### config.mk
export PLATFORM = asap7
export DESIGN_NAME = d_reg_pipeline_flat
export DESIGN_NICKNAME = d
export VERILOG_FILES = /design/src/rtl/d_reg_pipeline_pkg.sv /design/src/rtl/d_reg_pipeline_if.sv /design/src/rtl/d_reg_pipeline_stage.sv /design/src/rtl/d_reg_pipeline.sv /design/src/flat_wrapper.sv
export SDC_FILE = /design/constraint.sdc
export NUM_CORES = 1
export LEC_CHECK = 0
export ABC_AREA = 1
export BUFFER_PORTS_ARGS = -buffer_cell BUFx2_ASAP7_75t_R
export CAP_MARGIN = 5
export CORE_MARGIN = 1.2
export CORE_UTILIZATION = 58
export CORNER = BC
export CTS_CLUSTER_DIAMETER = 50
export CTS_CLUSTER_SIZE = 10
export DETAILED_ROUTE_END_ITERATION = 12
export GPL_TIMING_DRIVEN = 1
export HOLD_SLACK_MARGIN = 10.0
export PLACE_DENSITY = 0.86
export SETUP_SLACK_MARGIN = 30.0
export SLEW_MARGIN = 20
export SYNTH_ARGS = -nofsm -noshare
export SYNTH_HDL_FRONTEND = slang
export SYNTH_HIERARCHICAL = 1
export SYNTH_MINIMUM_KEEP_SIZE = 0
export SYNTH_SLANG_ARGS = --single-unit
### constraint.sdc
# times in ps, capacitances in fF
create_clock -name clk -period 438 [get_ports clk]
set_input_delay 21.9 -clock clk [delete_from_list [all_inputs] [get_ports clk]]
set_output_delay 21.9 -clock clk [all_outputs]
set_load 2 [all_outputs]
### src/rtl/d_reg_pipeline_pkg.sv
// rtl/d_reg_pipeline_pkg.sv - shared constants and width helpers for the register pipeline
package d_reg_pkg;

    localparam int DEF_WIDTH = 8;
    localparam int DEF_DEPTH = 4;

    function automatic int clog2(input int value);
        int r;
        int x;
        r = 0;
        x = value - 1;
        while (x > 0) begin
            r = r + 1;
            x = x >> 1;
        end
        return r;
    endfunction

    // occ must represent 0..depth inclusive, and never collapse to zero bits
    function automatic int cnt_w(input int depth);
        return (clog2(depth + 1) < 1) ? 1 : clog2(depth + 1);
    endfunction

    localparam int DEF_CNT_W = cnt_w(DEF_DEPTH);

endpackage

### src/rtl/d_reg_pipeline_if.sv
// rtl/d_reg_pipeline_if.sv - input/output bundle of the register pipeline
interface d_reg_pipeline_if
    import d_reg_pkg::*;
#(
    parameter int WIDTH = DEF_WIDTH,
    parameter int DEPTH = DEF_DEPTH
);
    localparam int CNT_W = cnt_w(DEPTH);

    logic                   en;
    logic                   flush;
    logic [WIDTH-1:0]       d;
    logic                   d_vld;
    logic [WIDTH-1:0]       q;
    logic                   q_vld;
    logic [WIDTH*DEPTH-1:0] q_taps;
    logic [CNT_W-1:0]       occ;

    modport master (output en, flush, d, d_vld, input q, q_vld, q_taps, occ);
    modport slave  (input en, flush, d, d_vld, output q, q_vld, q_taps, occ);

endinterface

### src/rtl/d_reg_pipeline_stage.sv
// rtl/d_reg_pipeline_stage.sv - one data+valid stage with advance enable and flush
module d_reg_stage #(
    parameter int               WIDTH   = 8,
    parameter logic [WIDTH-1:0] RST_VAL = '0
) (
    input  logic             clk,
    input  logic             rstn,
    input  logic             en,
    input  logic             flush,
    input  logic [WIDTH-1:0] d,
    input  logic             d_vld,
    output logic [WIDTH-1:0] q,
    output logic             q_vld
);

    // Data follows en even during flush; only the valid bit is cleared.
    always_ff @(posedge clk or negedge rstn) begin
        if (!rstn) begin
            q     <= RST_VAL;
            q_vld <= 1'b0;
        end else begin
            if (en)
                q <= d;
            if (flush)
                q_vld <= 1'b0;
            else if (en)
                q_vld <= d_vld;
        end
    end

endmodule

### src/rtl/d_reg_pipeline.sv
// rtl/d_reg_pipeline.sv - DEPTH-stage register delay line with valid tracking and occupancy
module d_reg_pipeline
    import d_reg_pkg::*;
#(
    parameter int               WIDTH   = DEF_WIDTH,
    parameter int               DEPTH   = DEF_DEPTH,
    parameter logic [WIDTH-1:0] RST_VAL = '0
) (
    input  logic              clk,
    input  logic              rstn,
    d_reg_pipeline_if.slave   bus
);

    localparam int CNT_W = cnt_w(DEPTH);

    logic [DEPTH-1:0][WIDTH-1:0] tap_q;
    logic [DEPTH-1:0]            vld_q;
    logic [CNT_W-1:0]            occ_q;

    for (genvar i = 0; i < DEPTH; i++) begin : g_stage
        logic [WIDTH-1:0] stage_d;
        logic             stage_vld;
        if (i == 0) begin : g_head
            assign stage_d   = bus.d;
            assign stage_vld = bus.d_vld;
        end else begin : g_body
            assign stage_d   = tap_q[i-1];
            assign stage_vld = vld_q[i-1];
        end
        d_reg_stage #(
            .WIDTH   (WIDTH),
            .RST_VAL (RST_VAL)
        ) u_stage (
            .clk   (clk),
            .rstn  (rstn),
            .en    (bus.en),
            .flush (bus.flush),
            .d     (stage_d),
            .d_vld (stage_vld),
            .q     (tap_q[i]),
            .q_vld (vld_q[i])
        );
    end

    // Incremental count: an entry enters at stage 0 and leaves from the last stage.
    always_ff @(posedge clk or negedge rstn) begin
        if (!rstn)
            occ_q <= '0;
        else if (bus.flush)
            occ_q <= '0;
        else if (bus.en)
            occ_q <= occ_q + CNT_W'(bus.d_vld) - CNT_W'(vld_q[DEPTH-1]);
    end

    assign bus.q      = tap_q[DEPTH-1];
    assign bus.q_vld  = vld_q[DEPTH-1];
    assign bus.q_taps = tap_q;
    assign bus.occ    = occ_q;

endmodule
### src/flat_wrapper.sv
// flat-port wrapper written by rule: the top's interface ports become plain ports
module d_reg_pipeline_flat import d_reg_pkg::*;
#(
    parameter int               WIDTH   = DEF_WIDTH,
    parameter int               DEPTH   = DEF_DEPTH,
    parameter logic [WIDTH-1:0] RST_VAL = '0
)
  (clk, rstn, bus_en, bus_flush, bus_d, bus_d_vld, bus_q, bus_q_vld, bus_q_taps, bus_occ);
  d_reg_pipeline_if #(.WIDTH(WIDTH), .DEPTH(DEPTH)) bus_i ();
  input  logic clk;
  input  logic rstn;
  input wire logic [$bits(bus_i.en)-1:0] bus_en;
  input wire logic [$bits(bus_i.flush)-1:0] bus_flush;
  input wire logic [$bits(bus_i.d)-1:0] bus_d;
  input wire logic [$bits(bus_i.d_vld)-1:0] bus_d_vld;
  output wire logic [$bits(bus_i.q)-1:0] bus_q;
  output wire logic [$bits(bus_i.q_vld)-1:0] bus_q_vld;
  output wire logic [$bits(bus_i.q_taps)-1:0] bus_q_taps;
  output wire logic [$bits(bus_i.occ)-1:0] bus_occ;
  assign bus_i.en = bus_en;
  assign bus_i.flush = bus_flush;
  assign bus_i.d = bus_d;
  assign bus_i.d_vld = bus_d_vld;
  assign bus_q = bus_i.q;
  assign bus_q_vld = bus_i.q_vld;
  assign bus_q_taps = bus_i.q_taps;
  assign bus_occ = bus_i.occ;
  d_reg_pipeline #(.WIDTH(WIDTH), .DEPTH(DEPTH), .RST_VAL(RST_VAL)) u_core (.clk(clk), .rstn(rstn), .bus(bus_i));
endmodule
==> qor.txt, run 1 <==
Critical Path Source Type: flip-flop
clock latency on the worst-skew pair: 39 ps
Port Buf Inserts: 56
count of state elements after synthesis: 39
Pint: 0.000199 W
vias in the first global route: 1,783
root buf cell: BUFx2
core area: 47.7 um2
Worst Hold Class: input port to async pin
crit path max-delay cell type: DFFASRHQNx1
fmax: 4.91 GHz
simple-gate area share of the yosys netlist: 0.159
count leader, synth: INVx1
via count: 1,848
slowest stage delay, CP: 43 ps
setup TNS: 0 ps
syn_area_per_cell: 0.146 um2
M2 WL: 155 um
largest net degree at the start of global routing: 45
R2R depth: 8
Area contributors post-synth: DFFASRHQNx1, OAI21x1, NAND2x1
clk buf depth: 2
Worst path most repeated cell: NOR2x1
post-synthesis compound-gate area fraction: 0.155
Total Power: 0.000308 W
postcts setup bufs: 0
worst endpoint required time: 463 ps
Worst Clk Skew: 3.53 ps
largest family of logic cells by synthesized area: simple AND/OR/NAND/NOR gates
Crit path max-delay family: XOR/XNOR gates
minimum clock period: 204 ps
CP max FO: 4
Syn Inst Count: 202
clock power share: 0.267
FF-to-FF setup slack: 234 ps
CTS buffer count: 5
Synth async-reset ratio: 1.00
H-Tree Depth: 2
sequential-to-total area share from yosys stat: 0.503
xor-xnor portion of the synthesized cell area: 0.0174
CTS tree: built
Final Wtd Congestion: 0.505
Sw Share: 0.354
Initial Util: 0.616
net switching power: 0.000109 W
post-synthesis adder-cell area fraction: 0.00694
Netlist Area Pre-Place: 29.4 um2
final hold violation count: 0
Final ANT Viol Nets: 0
mean number of vias per cell: 5.21
clock-pin slew on the worst setup and hold paths: 26 ps
Worst setup EP type: flip-flop
status: finished, final reports clean
Layout fillers: 259
fin nets: 319
Synth cell types: 16
Post-synth top flop: DFFASRHQNx1
share of cells above drive strength 1: 0.315
leakage power: 15.5 nW
fin util: 0.766
wire per inst: 1.27 um
critical setup path kind: flip-flop to flip-flop
Yosys warning count: 37
Post-DP HPWL: 349 um
Slew headroom: 0.428
Vert. Die Dim: 9.52 um
I/O pins: 57
Synth top area share: 0.503
n_diodes: 0
reg2reg start: u_core/g_stage[3].u_stage/q_vld
Die W: 9.52 um
die area: 90.6 um2
M4 WL: 53 um
final setup vio count: 0
Worst-Margin Slew: 183 ps
drc violations: 0
num rows: 25
global-route wire length before repair: 780 um
power share of the combinational group: 0.304
Final Cycle Share: 0.465
maximum vdd ir drop: 0.00163 V
RSZ-0062 raised after global routing: false
Placed Cells: 327
dominant cell type by area after synthesis: DFFASRHQNx1
Total GRT Usage: 0.0672
area grow syn2layout: 24.5%
crit path cell chain: INVx1 > XOR2x2 > NOR2x1 > FAx1 > XNOR2x1 > NAND2x1 > AND2x2 > NOR2x1
Synth top cells by count: INVx1, DFFASRHQNx1, OAI21x1
Cell Pwr Density: 8420 nW/um2
Slew Viols, Final: 0
number of DRC markers in iteration 0: 37
drt pass-1 iters: 2
Hold Slack: 10.1 ps
final non-filler cell total: 355
worst flop-to-flop path endpoint: u_core/bus.occ[2]
GRT overflow: 0
# clock sinks: 39
Routed M3 length: 216 um
Reg power frac: 0.429
total wire length: 452 um
worst path arrival time: 229 ps
Max Cap Viol: 0
Buf/Inv on CP: 1
repair_timing:
| action | in CTS | in global routing |
|---|---|---|
| hold endpoints to repair | 53 | 0 |
| resized for setup | 0 | 0 |
| hold buffers | 21 | 0 |
| setup endpoints to repair | 0 | 0 |
layout make-up:
class / instances / area, um2 / share of cell area
Sequential cell: 39 / 14.8 / 0.404
Multi-Input combinational cell: 91 / 9.94 / 0.272
Timing Repair Buffer: 78 / 5.70 / 0.156
Inverter: 51 / 2.23 / 0.0610
Tie cell: 39 / 1.71 / 0.0466
Tap cell: 50 / 1.46 / 0.0398
Clock buffer: 7 / 0.773 / 0.0211
stage by stage:
step | worst slack (ps) | area, um2
floorplan | 249 | 30.9
global placement | 227 | 34.3
detailed placement | 224 | 34.3
CTS | 235 | 36.6
global route | 230 | 36.6
finish | 234 | 36.6
power groups by stage:
stage | sequential (W) | combinational (W) | clock, W
6_report | 0.000132 | 0.0000935 | 0.0000823
5_1_grt | 0.000133 | 0.0000992 | 0.0000867
4_1_cts | 0.000132 | 0.0000944 | 0.0000833
3_5_place_dp | 0.000136 | 0.0000901 | 0
3_3_place_gp | 0.000135 | 0.0000887 | 0
2_1_floorplan | 0.000134 | 0.0000680 | 0
cell usage in the layout, fill, tap and decap left out, drive strengths merged:
master     synthesis  layout
XNOR2              1       1
NOR2              11      11
AND2               2       2
XOR2               2       2
AO22               1       1
DFFASRHQN         39      39
BUF               16      85
INV               51      51
NAND2             35      35
OAI21             38      38
TIEHI              5      39
FA                 1       1
registers in the layout, indices dropped and copies added (netlist names):
register and cells:
u_core/bus.occ 3, u_core/g_stage.u_stage/q_vld 4, u_core/g_stage.u_stage/q 32
routing by layer:
layer | global-route usage | up-vias
M7 | 0 | -
M6 | 0 | 0
M5 | 0.0351 | 2
M4 | 0.0320 | 31
M3 | 0.127 | 98
M2 | 0.138 | 984
M1 | - | 733
cell families (layout without fill, tap and decap cells):
group,count (synthesis),count (layout)
AND/OR/NAND/NOR,48,48
adder cells (fa/ha/maj),1,1
AO/OA/AOI/OAI,39,39
XOR/XNOR,3,3
other,5,39
flip-flops,39,39
buffers and inverters,67,136
worst max path at each step:
stage / from / endpoint / slack, ps / cells past startpoint
3_5_place_dp: bus_en / u_core/g_stage[1].u_stage/q[7] / 224 / 4
5_1_grt: u_core/g_stage[3].u_stage/q_vld / u_core/bus.occ[2] / 230 / 8
3_3_place_gp: bus_en / u_core/g_stage[0].u_stage/q[0] / 227 / 4
6_report: u_core/g_stage[3].u_stage/q_vld / u_core/bus.occ[2] / 234 / 8
4_1_cts: u_core/g_stage[3].u_stage/q_vld / u_core/bus.occ[2] / 235 / 8
2_1_floorplan: u_core/g_stage[3].u_stage/q_vld / u_core/bus.occ[2] / 249 / 8
worst register-to-register path, stage by stage (launching register included):
cell	delay, ps
DFFASRHQNx1	43
INVx1	18
XOR2x2	34
NOR2x1	11
FAx1	22
XNOR2x1	20
NAND2x1	11
AND2x2	23
NOR2x1	8
(Power assumes the default switching activity.)
==> inputs of run 2 (changes only) <==
--- a/config.mk
+++ b/config.mk
@@ -9,14 +9,14 @@
 export BUFFER_PORTS_ARGS = -buffer_cell BUFx2_ASAP7_75t_R
 export CAP_MARGIN = 5
 export CORE_MARGIN = 1.2
-export CORE_UTILIZATION = 58
+export CORE_UTILIZATION = 54
 export CORNER = BC
 export CTS_CLUSTER_DIAMETER = 50
 export CTS_CLUSTER_SIZE = 10
 export DETAILED_ROUTE_END_ITERATION = 12
 export GPL_TIMING_DRIVEN = 1
 export HOLD_SLACK_MARGIN = 10.0
-export PLACE_DENSITY = 0.86
+export PLACE_DENSITY = 0.81
 export SETUP_SLACK_MARGIN = 30.0
 export SLEW_MARGIN = 20
 export SYNTH_ARGS = -nofsm -noshare
==> constraint.sdc (replaced) <==
# times in ps, capacitances in fF
create_clock -name clk -period 190 [get_ports clk]
set_input_delay 9.5 -clock clk [delete_from_list [all_inputs] [get_ports clk]]
set_output_delay 9.5 -clock clk [all_outputs]
set_load 2 [all_outputs]
==> run 2 against run 1 <==
Effect of this change: combinational power up 150%; worst hold slack got worse by 1.6 ps; core utilization fell by 2.3 points; setup slack worse by 230 ps; die area grew 5.5%; non-clock buffer count increased by 18; first-iteration DRC count shrank 16%; wire length rose by 12%.
==> qor.txt, run 2 (synthesized netlist as in run 1, its figures left out) <==
setup TNS: 0 ps
Worst-Margin Slew: 131 ps
Final Cycle Share: 0.958
Total GRT Usage: 0.0690
largest net degree at the start of global routing: 40
maximum vdd ir drop: 0.00446 V
share of cells above drive strength 1: 0.361
max reg flops: 32
Slew Viols, Final: 0
status: finished, final reports clean
GRT overflow: 0
Cell Pwr Density: 18,100 nW/um2
M2 WL: 195 um
core area: 51.2 um2
worst endpoint required time: 217 ps
Initial Util: 0.574
register area: 14.8 um2
CTS tree: built
Vert. Die Dim: 9.78 um
FF-to-FF setup slack: 8 ps
wire per inst: 1.35 um
reg2reg start: u_core/g_stage[3].u_stage/q_vld
via count: 1,937
Layout fillers: 268
R2R depth: 8
RSZ-0062 raised after global routing: true
critical setup path kind: flip-flop to flip-flop
most frequent cells in the layout: BUFx2, INVx1, DFFASRHQNx1, TIEHIx1, OAI21x1
Post-DP HPWL: 364 um
fmax: 5.49 GHz
CTS buffer count: 5
Final Wtd Congestion: 0.523
commonest non-fill, non-tap cell in the layout: BUFx2
mean number of vias per cell: 5.15
largest reg by FF count: u_core/g_stage.u_stage/q
I/O pins: 57
M4 WL: 40 um
total wire length: 508 um
worst flop-to-flop path endpoint: u_core/bus.occ[2]
area grow syn2layout: 29.4%
final setup vio count: 0
# clock sinks: 39
final hold violation count: 0
Worst Clk Skew: 4.44 ps
clock latency on the worst-skew pair: 40 ps
Critical Path Source Type: flip-flop
Die W: 9.78 um
root buf cell: BUFx2
fin nets: 337
n_diodes: 0
Critical Path Sink: u_core/bus.occ[2]
highest routed layer: M5
CP max FO: 2
Routed M3 length: 251 um
drt pass-1 iters: 3
clk buf depth: 2
Port Buf Inserts: 56
drc violations: 0
leakage power: 16.7 nW
global-route wire length before repair: 864 um
H-Tree Depth: 2
Max Cap Viol: 0
number of DRC markers in iteration 0: 31
minimum clock period: 182 ps
Hold Slack: 8.51 ps
vias in the first global route: 1,884
Worst Hold Class: input port to async pin
worst path arrival time: 209 ps
area occupied by multi-input gates: 10.0 um2
clock-pin slew on the worst setup and hold paths: 27 ps
Worst setup EP type: flip-flop
Final ANT Viol Nets: 0
num rows: 26
Slew headroom: 0.590
die area: 95.6 um2
crit path from: u_core/g_stage[3].u_stage/q_vld
run 2: layout make-up:
cell class,count,area share
well taps,52,0.0399
clock inverters,2,0.00383
multi-input cells,91,0.263
tie cells,39,0.0448
repair buffers,96,0.189
clock buffers,6,0.0115
flip-flops and latches,39,0.389
inverters,51,0.0590
run 2: repair_timing:
action | in CTS | in global routing
setup buffers | 2 | 0
endpoints found under the hold margin | 58 | 0
endpoints found under the setup margin | 2 | 2
gates cloned | 0 | 0
resized for setup | 1 | 0
pin swaps | 3 | 1
hold buffers | 34 | 0
run 2: metal layers:
metal | vias to the layer above | track usage
M7 | - | 0
M6 | 0 | 0
M5 | 0 | 0.0238
M4 | 28 | 0.0300
M3 | 84 | 0.133
M2 | 1053 | 0.151
M1 | 772 | -
run 2: stage by stage:
step                      std cells   util  setup WS (ps)  instance area (um2)  total power [W]
after floorplan                 236      -           6.27                 30.9         0.000466
after global placement          332  0.679           11.6                 34.7         0.000519
after detailed placement        332  0.679           8.11                 34.7         0.000523
after CTS                       376  0.743           8.05                 38.0         0.000691
after global routing            376  0.743           1.42                 38.0         0.000716
final                           376  0.743           7.98                 38.0         0.000687
run 2: report_power, final:
part / switching [W] / internal, W / leakage, nW / total, W
registers: 0.0000296 / 0.000275 / 4.37 / 0.000305
logic: 0.000132 / 0.0000988 / 11.9 / 0.000231
clock network: 0.000103 / 0.0000482 / 0.359 / 0.000151
total: 0.000265 / 0.000422 / 16.7 / 0.000687
run 2: worst min path at each step:
stage,startpoint,endpoint,cells past startpoint
after floorplan,rstn,u_core/bus.occ[0],0
after global placement,bus_d[1],u_core/g_stage[0].u_stage/q[1],3
after detailed placement,bus_d[5],u_core/g_stage[0].u_stage/q[5],3
after CTS,bus_en,u_core/g_stage[3].u_stage/q_vld,4
after global routing,bus_en,u_core/g_stage[2].u_stage/q[0],4
final,rstn,u_core/g_stage[2].u_stage/q[0],3
run 2: critical path, cell delays in order (launching register included):
cell and delay, ps:
DFFASRHQNx1 46, INVx2 9, XOR2x2 28, NOR2x2 10, FAx1 21, XNOR2x1 20
NAND2x1 10, AND2x2 18, NOR2x1 8
